<file path="src/rtl/chip_io_bridge.sv">
// Pad-level bridge: collects strobed request beats into one wide cache request and
// streams each cache response back out as a fixed-length beat train.
module chip_io_bridge #(
  parameter int IO_W      = 12,
  parameter int NUM_CORES = 4,
  parameter int ADDR_W    = 16,
  parameter int DATA_W    = 32,
  localparam int CORE_W   = (NUM_CORES > 1) ? $clog2(NUM_CORES) : 1
) (
  input  logic              clock,
  input  logic              reset,
  input  logic [IO_W-1:0]   io_in,
  output logic [IO_W-1:0]   io_out,
  output logic              req_valid,
  input  logic              req_ready,
  output logic              req_rw,
  output logic [CORE_W-1:0] req_core,
  output logic [ADDR_W-1:0] req_addr,
  output logic [DATA_W-1:0] req_data,
  input  logic              resp_valid,
  output logic              resp_ready,
  input  logic [CORE_W-1:0] resp_core,
  input  logic [DATA_W-1:0] resp_data,
  output logic              rx_overflow
);

  localparam int IN_PAY    = IO_W - 1;
  localparam int OUT_PAY   = IO_W - 2;
  localparam int REQ_W     = 1 + CORE_W + ADDR_W + DATA_W;
  localparam int RSP_W     = CORE_W + DATA_W;
  localparam int REQ_BEATS = (REQ_W + IN_PAY - 1) / IN_PAY;
  localparam int RSP_BEATS = (RSP_W + OUT_PAY - 1) / OUT_PAY;
  localparam int RX_TOT    = REQ_BEATS * IN_PAY;
  localparam int TX_TOT    = RSP_BEATS * OUT_PAY;
  localparam int RXC_W     = $clog2(REQ_BEATS + 1);
  localparam int TXC_W     = $clog2(RSP_BEATS + 1);

  typedef enum logic {RX_COLLECT, RX_ISSUE} rx_state_t;
  typedef enum logic {TX_IDLE, TX_SEND} tx_state_t;

  rx_state_t          rx_state, rx_state_nxt;
  tx_state_t          tx_state, tx_state_nxt;
  logic [RXC_W-1:0]   rx_cnt;
  logic [TXC_W-1:0]   tx_cnt;
  logic [RX_TOT-1:0]  rx_asm, rx_asm_nxt;
  logic [REQ_W-1:0]   rx_pkt;
  logic [TX_TOT-1:0]  tx_sh, tx_pkt;
  logic               in_strobe;
  logic               rx_take, rx_last, rx_hs, rx_drop;
  logic               tx_load, tx_shift, tx_done;
  logic               out_valid, rx_busy;

  assign in_strobe = io_in[IO_W-1];

  // New beats enter at the top so that after the last beat, beat 0 sits at the LSBs.
  always_comb begin
    rx_asm_nxt = rx_asm >> IN_PAY;
    rx_asm_nxt[RX_TOT-1 -: IN_PAY] = io_in[IN_PAY-1:0];
  end

  assign rx_pkt = rx_asm_nxt[REQ_W-1:0];

  always_comb begin
    rx_state_nxt = rx_state;
    rx_take      = 1'b0;
    rx_last      = 1'b0;
    rx_hs        = 1'b0;
    rx_drop      = 1'b0;
    case (rx_state)
      RX_COLLECT: begin
        if (in_strobe) begin
          rx_take = 1'b1;
          if (rx_cnt == RXC_W'(REQ_BEATS - 1)) begin
            rx_last      = 1'b1;
            rx_state_nxt = RX_ISSUE;
          end
        end
      end
      RX_ISSUE: begin
        rx_drop = in_strobe;
        if (req_ready) begin
          rx_hs        = 1'b1;
          rx_state_nxt = RX_COLLECT;
        end
      end
      default: rx_state_nxt = RX_COLLECT;
    endcase
  end

  always_ff @(posedge clock) begin
    if (reset) begin
      rx_state    <= RX_COLLECT;
      rx_cnt      <= '0;
      rx_overflow <= 1'b0;
    end else begin
      rx_state <= rx_state_nxt;
      if (rx_hs)
        rx_cnt <= '0;
      else if (rx_take)
        rx_cnt <= rx_cnt + RXC_W'(1);
      if (rx_drop)
        rx_overflow <= 1'b1;
    end
  end

  always_ff @(posedge clock) begin
    if (rx_take)
      rx_asm <= rx_asm_nxt;
  end

  // Request fields must read as zero out of reset, so they are reset despite being data.
  always_ff @(posedge clock) begin
    if (reset) begin
      req_rw   <= 1'b0;
      req_core <= '0;
      req_addr <= '0;
      req_data <= '0;
    end else if (rx_last) begin
      req_rw   <= rx_pkt[0];
      req_core <= rx_pkt[CORE_W:1];
      req_addr <= rx_pkt[CORE_W+ADDR_W:CORE_W+1];
      req_data <= rx_pkt[REQ_W-1 -: DATA_W];
    end
  end

  assign req_valid = (rx_state == RX_ISSUE);
  assign rx_busy   = (rx_state == RX_ISSUE);

  always_comb begin
    tx_pkt = '0;
    tx_pkt[RSP_W-1:0] = {resp_data, resp_core};
  end

  always_comb begin
    tx_state_nxt = tx_state;
    tx_load      = 1'b0;
    tx_shift     = 1'b0;
    tx_done      = 1'b0;
    case (tx_state)
      TX_IDLE: begin
        if (resp_valid && resp_ready) begin
          tx_load      = 1'b1;
          tx_state_nxt = TX_SEND;
        end
      end
      TX_SEND: begin
        tx_shift = 1'b1;
        if (tx_cnt == TXC_W'(RSP_BEATS - 1)) begin
          tx_done      = 1'b1;
          tx_state_nxt = TX_IDLE;
        end
      end
      default: tx_state_nxt = TX_IDLE;
    endcase
  end

  // resp_ready is its own flop so that it stays low throughout reset.
  always_ff @(posedge clock) begin
    if (reset) begin
      tx_state   <= TX_IDLE;
      tx_cnt     <= '0;
      resp_ready <= 1'b0;
    end else begin
      tx_state   <= tx_state_nxt;
      resp_ready <= (tx_state_nxt == TX_IDLE);
      if (tx_load || tx_done)
        tx_cnt <= '0;
      else if (tx_shift)
        tx_cnt <= tx_cnt + TXC_W'(1);
    end
  end

  always_ff @(posedge clock) begin
    if (tx_load)
      tx_sh <= tx_pkt;
    else if (tx_shift)
      tx_sh <= tx_sh >> OUT_PAY;
  end

  assign out_valid = (tx_state == TX_SEND);
  assign io_out    = {out_valid, rx_busy, (out_valid ? tx_sh[OUT_PAY-1:0] : {OUT_PAY{1'b0}})};

endmodule

</file>
<file path="config.mk">
export PLATFORM = asap7
export DESIGN_NAME = chip_io_bridge
export DESIGN_NICKNAME = d
export VERILOG_FILES = /design/src/rtl/chip_io_bridge.sv
export SDC_FILE = /design/constraint.sdc
export NUM_CORES = 1
export LEC_CHECK = 0
export BUFFER_PORTS_ARGS = -buffer_cell BUFx2_ASAP7_75t_R
export CORE_MARGIN = 1
export CORE_UTILIZATION = 60
export CORNER = WC
export CTS_CLUSTER_DIAMETER = 8
export DETAILED_ROUTE_END_ITERATION = 6
export PLACE_DENSITY = 0.86
export SETUP_SLACK_MARGIN = 2.0
export SYNTH_ARGS = -nofsm -noshare
export SYNTH_HDL_FRONTEND = slang
export SYNTH_SLANG_ARGS = --single-unit
</file>
<file path="constraint.sdc">
# times in ps, capacitances in fF
create_clock -name clock -period 979 [get_ports clock]
set_input_delay 195.8 -clock clock [delete_from_list [all_inputs] [get_ports clock]]
set_output_delay 195.8 -clock clock [all_outputs]
set_load 0.5 [all_outputs]
</file>
== After elaboration in Yosys (flattened, before gate mapping) ==
Cells that the tools add are included.

* Add/sub/neg operators: 2
* $mul: 0
* Div/mod/pow operators: 0
* Magnitude comparators: 0
* Eq/ne operators: 2
* Shift-type cells: 0
* Mux-type cells: 20
* Bitwise operators: 3
* Reductions and logical operators: 5

{| class="wikitable"
|+ Operators by type and width
! kind !! count
|-
| 34-bit 2-to-1 mux || 2
|-
| 1-bit 2-to-1 mux || 15
|-
| 10-bit 2-to-1 mux || 1
|-
| 3-bit by 1-bit adder with 3-bit output (second input constant) || 2
|-
| 1-bit case mux with 2 select lines || 2
|-
| 2-bit OR reduction || 2
|-
| 3-bit by 2-bit equality test with 1-bit output (second input constant) || 1
|-
| 3-bit equality test (second input constant) || 1
|-
| 1-bit NOT || 3
|-
| 2-bit nonzero test || 1
|-
| 1-bit logical AND || 1
|-
| 1-bit logical OR || 1
|}

* Register bits: 150
* Bits in latches: 0
* Bits in writable memories: 0
* Memory bits (read-only): 0
* Input bits: 50
* Output and inout port bits: 66
* Word-level logic and storage cells: 44
* Memories: 0

== Longest topological paths before layout ==
Gate-level depths: netlist of the first run.

* Depth after elaboration: 5
* Depth in mapped cells: 6
* Gate-level depth less buffers: 3

== Worst setup path after synthesis of the first run ==
OpenSTA, ideal clock, no wires.

* Path type: register to output
* Start: register tx_state (netlist: out_valid)
* End: output port io_out[11]
* Arrival: 257.3 ps
* Required time: 783.2 ps
* Slack: 525.9 ps
* Cell stages (with the launch flop): 6
* Buffers on the path: 4
* Cells stage by stage: DFFHQNx1 -> BUFx3 -> INVx1 -> BUFx3 -> BUFx6f -> BUFx2

{| class="wikitable"
|+ RTL lines
! item !! line !! source
|-
| start, declared || 42 || <nowiki>tx_state_t tx_state, tx_state_nxt;</nowiki>
|-
| start signal, assigned || 164 || <nowiki>tx_state <= tx_state_nxt;</nowiki>
|-
| end, declared || 13 || <nowiki>output logic [IO_W-1:0] io_out,</nowiki>
|}

No word-level cell between the ends.

== Final worst setup path of the first run ==
* Start: register rx_state (netlist: req_valid)
* End: register req_core[1]

* Cells in the longest elaborated chain, start to end: 1

{| class="wikitable"
|+ Ends and longest elaborated chain
! item !! line !! source
|-
| start, declared || 41 || <nowiki>rx_state_t rx_state, rx_state_nxt;</nowiki>
|-
| start signal, assigned || 96 || <nowiki>rx_state <= rx_state_nxt;</nowiki>
|-
| 1-bit 2-to-1 mux || 69 || <nowiki>case (rx_state)</nowiki>
|-
| end signal, assigned || 120 || <nowiki>req_core <= rx_pkt[CORE_W:1];</nowiki>
|-
| end, declared || 17 || <nowiki>output logic [CORE_W-1:0] req_core,</nowiki>
|}

No other way between the ends.
A chain may end at the register's enable or synchronous reset.

==> results of run 1 <==
-- metrics by stage --
stage	instances	instance area [µm²]	power (mW)	utilization, %	hold slack [ps]
after CTS	793	103	0.367	68.9	77.2
after global placement	761	96.5	0.219	64.8	76.5
after detailed placement	761	96.5	0.221	64.8	77.0
after floorplan	614	90.8	0.214	-	73.8
after global routing	793	103	0.375	68.9	81.0
final	793	103	0.366	68.9	76.7
-- path summary, 6_finish.rpt --
path	from	to	slack, ps	depth (start not counted)
worst max-delay path	req_valid$_SDFF_PP0_	req_core[1]$_SDFFE_PP0P_	349	4
worst min-delay path	rx_asm[19]$_DFFE_PP_	rx_asm[19]$_DFFE_PP_	77	1
worst max register to register	req_valid$_SDFF_PP0_	req_core[1]$_SDFFE_PP0P_	349	4
worst min register to register	rx_asm[19]$_DFFE_PP_	rx_asm[19]$_DFFE_PP_	77	1
-- layer usage --
metal / routed length (µm) / part of all wire [%] / global-route usage (%) / up-vias
M7: 0 / 0 / 0 / -
M6: 0 / 0 / 0 / 0
M5: 81 / 5.1 / 4.30 / 0
M4: 116 / 7.3 / 3.35 / 86
M3: 755 / 48 / 17.9 / 302
M2: 634 / 40 / 21.9 / 3106
M1: - / - / - / 2269
-- power groups by stage --
stage	Combinational [mW]	Sequential [mW]	Clock, mW
after floorplan	0.0437	0.170	0
after global placement	0.0478	0.172	0
after detailed placement	0.0489	0.172	0
after CTS	0.0490	0.168	0.151
after global routing	0.0514	0.169	0.155
final	0.0489	0.168	0.150
-- cells in the mapped netlist, drive strengths merged --
library cell  instances  share of area [%]
DFFHQN              139                 45
AND3                 83                8.1
INV                  71                3.4
BUF                  66                6.7
AOI21                58                7.4
AOI221               44                9.9
NAND2                32                3.2
AND2                 27                2.7
OA31                 24                5.8
NOR2                 17                1.6
AO22                 10                1.4
OA21                  9                1.0
OR4                   8               0.90
AO21                  7               0.67
OA211                 7               0.90
OR3                   4               0.39
AND4                  3               0.34
AO31                  1               0.26
NOR3                  1               0.18
OAI21                 1               0.13
XNOR2                 1               0.18
XOR2                  1               0.18
-- worst max-delay path, delay by kind of cell (launching register included) --
family | cells | cell delay, ps
DFF | 1 | 179
buffers and inverters | 1 | 119
AOI/OAI and AO/OA | 1 | 53
and+or+nand+nor | 2 | 244
-- registers in the layout (all words and copies together), names as in the netlist --
register and cells:
rx_cnt 3, tx_sh 34, req_core 2, out_valid 1
req_valid 1, req_rw 1, rx_asm 44, req_addr 16
resp_ready 1, rx_overflow 1, req_data 32, tx_cnt 3
-- layout make-up --
cell class                 instances  area [µm²]
clock buffer                      29        5.86
multi-input combinational        338        41.2
sequential                       139        40.5
inverter                          71        3.15
timing repair buffer             123        9.00
tap                               90        2.62
clock inverter                     3       0.321
fill                             704        46.3
-- kinds of logic (layout without fill, tap and decap cells) --
logic type,Yosys count,in the layout,share of synthesized area [%]
compound gates,161,161,27.5
flops,139,139,44.6
buf+inv,137,226,10.1
simple gates,175,175,17.4
xor+xnor,2,2,0.353
==> results.sh, run 1 <==
export IMPL_outcome="finished clean"
export IMPL_wl_mm=1.59
export IMPL_netlist_area_um2=90.8
export IMPL_peakVddDrop_mv=1.26
export IMPL_cts_sinks=139
export IMPL_setup_viol=0
export IMPL_dieWidth_um=14.3
export IMPL_maxCapViolCount=0
export IMPL_comb_power_share_pct=13.3
export IMPL_final_cell_mix="DFFHQNx1 (138), BUFx2 (122), AND3x1 (82), INVx1 (69), AOI21x1 (58)"
export IMPL_diodes=0
export IMPL_rsz0062_at_grt="false"
export IMPL_worst_pin_slew_ps=282
export IMPL_wl_per_cell_um=2.00
export IMPL_worstPathMaxFanout=37
export IMPL_gr_total_overflow=0
export IMPL_io_buffer_count=115
export IMPL_finalCriticalPeriod_ps=630
export IMPL_initial_core_util_pct=61.0
export IMPL_routed_via_density=7.27
export IMPL_swShare_pct=23.7
export IMPL_vias=5763
export IMPL_cp_cell_sequence="NAND2x2, OR3x1, BUFx3, AOI221x1"
export IMPL_fmaxAchievable_mhz=1590
export IMPL_place_ws_ps=266
export IMPL_end_kind="flop"
export IMPL_maxSlewViolCount=0
export IMPL_crit_arrival_ps=734
export IMPL_p_seq_share_pct=45.8
export IMPL_relSlewSlack_pct=11.9
export IMPL_firstDrtPassIters=4
export IMPL_cts_tree="built"
export IMPL_syn_nets=664
export IMPL_grt_pass1_wl_mm=2.60
export IMPL_final_common_cell="DFFHQNx1"
export IMPL_insertion_delay_ps=122
export IMPL_synth_seq_area_share_pct=44.6
export IMPL_hold_class="reg2reg"
export IMPL_worstPathRequired_ps=1083
export IMPL_powerDensity_nw_per_um2=3570
export IMPL_finalCritPeriodShare_pct=64.3
export IMPL_rows=45
export IMPL_grt_max_degree=48
export IMPL_yosysWarnings=1
export IMPL_cts_htree_levels=4
export IMPL_leakage_nw=1220
export IMPL_cts_hold_buffers=0
export IMPL_place_congestion=0.568
export IMPL_crit_path_max_incr_delay_ps=179
export IMPL_finalSetupTns_ps=0
export IMPL_ioPinCount=116
export IMPL_cts_resized=0
export IMPL_avgSynthCellArea_um2=0.148
export IMPL_die_h_um=14.3
export IMPL_antenna_left=0
export IMPL_grt_use_total_pct=9.63
export IMPL_p_sw_mw=0.0868
export IMPL_path_class="reg2reg"
export IMPL_setup_ws_ps=349
export IMPL_finalNetCount=740
export IMPL_die_area_um2=205
export IMPL_cp_start_kind="flop"
export IMPL_crit_slowest_cell="DFFHQNx2"
export IMPL_drc=0
export IMPL_drive_gt1_share_pct=32.9
export IMPL_cts_buffer_depth=2
export IMPL_synthCells=614
export IMPL_grt_pass1_vias=5448
export IMPL_coreArea_um2=149
export IMPL_cts_buffers=17
export IMPL_synth_cell_type_count=28
export IMPL_ctsRootBufferMaster="BUFx4"
export IMPL_syn_to_final_growth_pct=13.0
export IMPL_postCtsSetupBuffers=0
export IMPL_final_setup_skew_ps=7.99
export IMPL_clkTransAtPathRegs_ps=22
export IMPL_finalHoldViolCount=0
export IMPL_p_int_mw=0.278
export IMPL_yosys_register_bits=139
export IMPL_dp_hpwl_mm=1.11
export IMPL_first_iter_violations=126
export IMPL_p_clk_share_pct=40.8
(Power assumes the default switching activity.)
==> run 2, diff against run 1 <==
--- a/config.mk
+++ b/config.mk
@@ -7,11 +7,11 @@
 export LEC_CHECK = 0
 export BUFFER_PORTS_ARGS = -buffer_cell BUFx2_ASAP7_75t_R
 export CORE_MARGIN = 1
-export CORE_UTILIZATION = 60
+export CORE_UTILIZATION = 57
 export CORNER = WC
 export CTS_CLUSTER_DIAMETER = 8
 export DETAILED_ROUTE_END_ITERATION = 6
-export PLACE_DENSITY = 0.86
+export PLACE_DENSITY = 0.83
 export SETUP_SLACK_MARGIN = 2.0
 export SYNTH_ARGS = -nofsm -noshare
 export SYNTH_HDL_FRONTEND = slang
==> constraint.sdc (replaced) <==
# times in ps, capacitances in fF
create_clock -name clock -period 660 [get_ports clock]
set_input_delay 132 -clock clock [delete_from_list [all_inputs] [get_ports clock]]
set_output_delay 132 -clock clock [all_outputs]
set_load 0.5 [all_outputs]
==> run 2 against run 1 <==
Die area up 4.5%; via count down 0.64%; cell count up 0.63%; sequential power up 48%; critical endpoint is now io_out[7]; critical path type is now reg2out; combinational power up 49%; core utilization down 3.3 points; global-route usage down 0.26 points; non-clock buffer count up 3; cell area about the same.
==> results.sh, run 2 (same netlist as run 1, synthesis figures left out) <==
export IMPL_outcome="finished clean"
export IMPL_gr_total_overflow=0
export IMPL_finalHoldViolCount=0
export IMPL_path_class="reg2out"
export IMPL_die_h_um=14.6
export IMPL_worst_path_buf_inv=2
export IMPL_place_congestion=0.550
export IMPL_postCtsSetupBuffers=0
export IMPL_rsz0062_at_grt="false"
export IMPL_grt_max_degree=55
export IMPL_cp_depth=3
export IMPL_reg2reg_slack_ps=219
export IMPL_place_ws_ps=193
export IMPL_min_to="rx_asm[52]$_DFFE_PP_"
export IMPL_peakVddDrop_mv=1.98
export IMPL_finalSetupTns_ps=0
export IMPL_insertion_delay_ps=123
export IMPL_hold_depth=2
export IMPL_critPathTopFamily="buffers and inverters"
export IMPL_wl_m3_um=759
export IMPL_hold_class="in2reg"
export IMPL_clkTransAtPathRegs_ps=24
export IMPL_end_kind="primary output"
export IMPL_finalNetCount=743
export IMPL_rr_worst_depth=4
export IMPL_leakage_nw=1210
export IMPL_worstPathMaxFanout=15
export IMPL_wl_m2_um=633
export IMPL_antenna_left=0
export IMPL_dieWidth_um=14.6
export IMPL_cp_cell_sequence="BUFx2, NOR2x1, BUFx2"
export IMPL_wl_m4_um=135
export IMPL_crit_arrival_ps=378
export IMPL_syn_to_final_growth_pct=13.0
export IMPL_cts_sinks=139
export IMPL_ioPinCount=116
export IMPL_crit_path_max_incr_delay_ps=91
export IMPL_reg2reg_from="req_valid$_SDFF_PP0_"
export IMPL_top_regs="rx_asm x44, tx_sh x34, req_data x32"
export IMPL_diodes=0
export IMPL_largest_reg_flops=44
export IMPL_final_cell_mix="DFFHQNx1 (138), BUFx2 (120), AND3x1 (82), INVx1 (69), AOI21x1 (58)"
export IMPL_fmaxAchievable_mhz=1960
export IMPL_firstDrtPassIters=4
export IMPL_rows=46
export IMPL_final_setup_skew_ps=8.47
export IMPL_finalCriticalPeriod_ps=510
export IMPL_relSlewSlack_pct=16.4
export IMPL_dp_hpwl_mm=1.14
export IMPL_cts_htree_levels=4
export IMPL_cts_resized=0
export IMPL_initial_core_util_pct=58.1
export IMPL_grt_pass1_vias=5544
export IMPL_cts_buffer_depth=2
export IMPL_vias=5726
export IMPL_final_common_cell="DFFHQNx1"
export IMPL_top_register="rx_asm"
export IMPL_crit_top_cell="BUFx2"
export IMPL_wl_per_cell_um=2.00
export IMPL_io_buffer_count=115
export IMPL_first_iter_violations=152
export IMPL_maxSlewViolCount=0
export IMPL_grt_use_total_pct=9.37
export IMPL_finalCritPeriodShare_pct=77.3
export IMPL_routed_via_density=7.18
export IMPL_drive_gt1_share_pct=33.1
export IMPL_coreArea_um2=156
export IMPL_powerDensity_nw_per_um2=5010
export IMPL_maxCapViolCount=0
export IMPL_reg2reg_to="rx_cnt[2]$_SDFFE_PP0P_"
export IMPL_ctsRootBufferMaster="BUFx4"
export IMPL_worstPathRequired_ps=528
export IMPL_cp_start_kind="flop"
export IMPL_die_area_um2=214
export IMPL_grt_pass1_wl_mm=2.63
export IMPL_worst_pin_slew_ps=268
export IMPL_cts_buffers=17
export IMPL_cts_hold_buffers=0
export IMPL_crit_slowest_cell="DFFHQNx1"
export IMPL_cts_tree="built"
export IMPL_wl_mm=1.59
export IMPL_drc=0
export IMPL_setup_ws_ps=150
export IMPL_hp_start="io_in[8]"
export IMPL_setup_viol=0
[run 2: power breakdown]
group | switching (mW) | total, mW | internal [mW]
Clock | 0.0847 | 0.193 | 0.108
Sequential | 0.0190 | 0.249 | 0.229
Combinational | 0.0338 | 0.0727 | 0.0382
[run 2: how the worst max path moves through the flow]
stage                              start                     end  slack, ps
detailed placement             io_in[11]  rx_cnt[2]$_SDFFE_PP0P_        193
floorplan           out_valid$_SDFF_PP0_              io_out[11]        271
global placement               io_in[11]  rx_cnt[2]$_SDFFE_PP0P_        197
global route        out_valid$_SDFF_PP0_               io_out[6]        129
CTS                 out_valid$_SDFF_PP0_               io_out[7]        144
finish              out_valid$_SDFF_PP0_               io_out[7]        150
[run 2: metal layers]
layer  GRT usage, %  part of all wire, %  vias up
M5             3.20                  4.1        0
M3             17.6                   48      297
M4             3.74                  8.5       79
M1                -                    -     2275
M6                0                    0        0
M7                0                    0        -
M2             21.5                   40     3075
[run 2: metrics by stage]
stage	hold slack [ps]	cells	area [µm²]	power, mW	utilization [%]
finish	39.9	798	103	0.514	65.7
global route	32.0	798	103	0.528	65.7
CTS	37.8	798	103	0.516	65.7
detailed placement	76.9	766	97.0	0.328	62.0
global placement	76.0	766	97.0	0.325	62.0
floorplan	73.8	614	90.8	0.316	-
[run 2: cell type report]
cell class,count,area [µm²]
Timing Repair Buffer,126,9.42
Tap cell,92,2.68
Sequential cell,139,40.5
Inverter,71,3.15
Multi-Input combinational cell,338,41.2
Fill cell,779,53.7
Clock buffer,20,3.98
Clock inverter,12,1.68
==> run 3, diff against run 2 <==
--- a/config.mk
+++ b/config.mk
@@ -5,13 +5,14 @@
 export SDC_FILE = /design/constraint.sdc
 export NUM_CORES = 1
 export LEC_CHECK = 0
+export ABC_AREA = 1
 export BUFFER_PORTS_ARGS = -buffer_cell BUFx2_ASAP7_75t_R
 export CORE_MARGIN = 1
 export CORE_UTILIZATION = 57
 export CORNER = WC
 export CTS_CLUSTER_DIAMETER = 8
 export DETAILED_ROUTE_END_ITERATION = 6
-export PLACE_DENSITY = 0.83
+export PLACE_DENSITY = 0.82
 export SETUP_SLACK_MARGIN = 2.0
 export SYNTH_ARGS = -nofsm -noshare
 export SYNTH_HDL_FRONTEND = slang
==> constraint.sdc (replaced) <==
# times in ps, capacitances in fF
create_clock -name clock -period 530 [get_ports clock]
set_input_delay 106 -clock clock [delete_from_list [all_inputs] [get_ports clock]]
set_output_delay 106 -clock clock [all_outputs]
set_load 0.5 [all_outputs]
==> run 3 against run 2 <==
Via count up 4.7%; power grew 32%; synthesized cell count grew 19%; register-to-register slack got worse by 110 ps; cell count increased by 18%; core utilization rose by 1.4 points; sequential cell count unchanged; largest power group unchanged.
==> results.sh, run 3 <==
export IMPL_p_seq_share_pct=44.9
export IMPL_dp_hpwl_mm=1.23
export IMPL_cp_start_kind="flop"
export IMPL_yosys_register_bits=139
export IMPL_finalHoldViolCount=0
export IMPL_synth_area_leaders="DFFHQNx1 (43%), AOI21x1 (9.8%), OAI21x1 (9.5%)"
export IMPL_reg2reg_to="req_addr[10]$_SDFFE_PP0P_"
export IMPL_dieWidth_um=14.9
export IMPL_swShare_pct=25.5
export IMPL_die_area_um2=222
export IMPL_powerDensity_nw_per_um2=6200
export IMPL_wl_mm=1.63
export IMPL_synth_top_cell_by_area="DFFHQNx1"
export IMPL_largest_reg_flops=44
export IMPL_clkTransAtPathRegs_ps=22
export IMPL_comb_power_share_pct=13.1
export IMPL_top_register="rx_asm"
export IMPL_drive_gt1_share_pct=21.5
export IMPL_finalCriticalPeriod_ps=454
export IMPL_firstDrtPassIters=4
export IMPL_netlist_area_um2=95.0
export IMPL_gr_total_overflow=0
export IMPL_die_h_um=14.9
export IMPL_place_congestion=0.557
export IMPL_coreArea_um2=163
export IMPL_p_sw_mw=0.173
export IMPL_final_area_um2=109
export IMPL_antenna_left=0
export IMPL_rsz0062_at_grt="false"
export IMPL_peakVddDrop_mv=2.32
export IMPL_worst_pin_slew_ps=240
export IMPL_path_class="reg2out"
export IMPL_maxCapViolCount=0
export IMPL_synth_top_cells_by_count="INVx1 (166), DFFHQNx1 (139), AOI21x1 (80)"
export IMPL_p_clk_share_pct=41.9
export IMPL_rr_worst_depth=5
export IMPL_vias=5993
export IMPL_initial_core_util_pct=58.3
export IMPL_avgSynthCellArea_um2=0.130
export IMPL_grt_pass1_wl_mm=2.74
export IMPL_synth_most_common_cell="INVx1"
export IMPL_crit_path_start="out_valid$_SDFF_PP0_"
export IMPL_synth_seq_area_share_pct=42.7
export IMPL_ctsRootBufferMaster="BUFx4"
export IMPL_worstPathMaxFanout=10
export IMPL_synth_cell_type_count=26
export IMPL_wl_per_cell_um=1.73
export IMPL_leakage_nw=1310
export IMPL_io_buffer_count=115
export IMPL_rows=47
export IMPL_final_common_cell="INVx1"
export IMPL_grt_pass1_vias=5878
export IMPL_synthCells=730
export IMPL_relSlewSlack_pct=24.9
export IMPL_reg2reg_slack_ps=113
export IMPL_drc=0
export IMPL_finalNetCount=885
export IMPL_grt_use_total_pct=9.34
export IMPL_cts_sinks=139
export IMPL_cts_buffers=17
export IMPL_placed_area_um2=103
export IMPL_top_regs="rx_asm x44, tx_sh x34, req_data x32"
export IMPL_async_flop_share_pct=0
export IMPL_cts_resized=0
export IMPL_setup_worst_path_end="io_out[11]"
export IMPL_final_cells=942
export IMPL_dpl_cell_count=906
export IMPL_cts_htree_levels=4
export IMPL_maxSlewViolCount=0
export IMPL_worstPathRequired_ps=424
export IMPL_p_int_mw=0.504
export IMPL_setup_viol=0
export IMPL_first_iter_violations=150
export IMPL_final_setup_skew_ps=9.75
export IMPL_syn_nets=780
export IMPL_cts_tree="built"
export IMPL_fin_util_pct=67.1
export IMPL_crit_arrival_ps=348
export IMPL_finalCritPeriodShare_pct=85.6
export IMPL_yosysWarnings=1
export IMPL_final_cell_mix="INVx1 (166), DFFHQNx1 (138), BUFx2 (127), AOI21x1 (80)"
export IMPL_cts_buffer_depth=2
export IMPL_fmaxAchievable_mhz=2200
export IMPL_synth_flop_cell="DFFHQNx1"
export IMPL_finalSetupTns_ps=0
export IMPL_routed_via_density=6.36
export IMPL_hold_class="in2reg"
export IMPL_reg2reg_from="rx_cnt[2]$_SDFFE_PP0P_"
export IMPL_end_kind="primary output"
export IMPL_diodes=0
export IMPL_syn_to_final_growth_pct=15.2
export IMPL_outcome="finished clean"
export IMPL_synth_top_cell_area_share_pct=42.7
export IMPL_grt_max_degree=74
export IMPL_insertion_delay_ps=124
export IMPL_holdWs_ps=8.82
export IMPL_ioPinCount=116
-- run 3: cell families after synthesis --
kind of cell	Yosys count	synth area share [%]
buffers and inverters	220	13.2
AO/OA/AOI/OAI	214	25.1
AND/OR/NAND/NOR	155	18.7
flip-flops	139	42.7
XOR/XNOR	2	0.338
-- run 3: area by class of cell --
cell class	instances	area, µm²
clock buffer	24	5.64
clock inverter	8	0.714
fill	805	53.6
inverter	168	7.41
multi-input combinational	371	41.9
sequential	139	40.5
tap	94	2.74
timing repair buffer	138	10.5
-- run 3: metrics by stage --
step	power, mW	worst slack (ps)
3_3_place_gp	0.399	103
6_report	0.679	76.4
5_1_grt	0.698	59.1
3_5_place_dp	0.401	97.9
4_1_cts	0.681	17.2
2_1_floorplan	0.388	205
-- run 3: worst max-delay path, cell delays in order (launching register included) --
cell      delay (ps)
DFFHQNx2         101
BUFx2             65
INVx2             27
BUFx2             32
-- run 3: power by group through the flow --
| stage | registers, mW | clock network, mW | logic, mW |
|---|---|---|---|
| floorplan | 0.309 | 0 | 0.0791 |
| global placement | 0.313 | 0 | 0.0861 |
| detailed placement | 0.313 | 0 | 0.0881 |
| CTS | 0.306 | 0.287 | 0.0886 |
| global route | 0.306 | 0.297 | 0.0947 |
| finish | 0.305 | 0.285 | 0.0892 |
-- run 3: worst min path at each step --
stage	from	endpoint	slack, ps	depth (start not counted)
3_5_place_dp	tx_sh[27]$_SDFFCE_PN0P_	tx_sh[27]$_SDFFCE_PN0P_	79	1
2_1_floorplan	tx_sh[24]$_SDFFCE_PN0P_	tx_sh[24]$_SDFFCE_PN0P_	76	1
6_report	resp_data[29]	tx_sh[31]$_SDFFCE_PN0P_	9	3
4_1_cts	resp_data[25]	tx_sh[27]$_SDFFCE_PN0P_	7	3
3_3_place_gp	tx_sh[31]$_SDFFCE_PN0P_	tx_sh[31]$_SDFFCE_PN0P_	79	1
5_1_grt	resp_data[29]	tx_sh[31]$_SDFFCE_PN0P_	0.8	3
-- run 3: timing repair --
action	in CTS	in global routing
hold buffers	0	1
setup buffers	0	3
hold endpoints to repair	0	1
setup endpoints to repair	0	2
-- run 3: routing by layer --
metal	GRT usage, %	wire (µm)
M4	2.60	102
M3	18.1	796
M5	3.96	91
M2	21.1	636
M7	0	0
M6	0	0
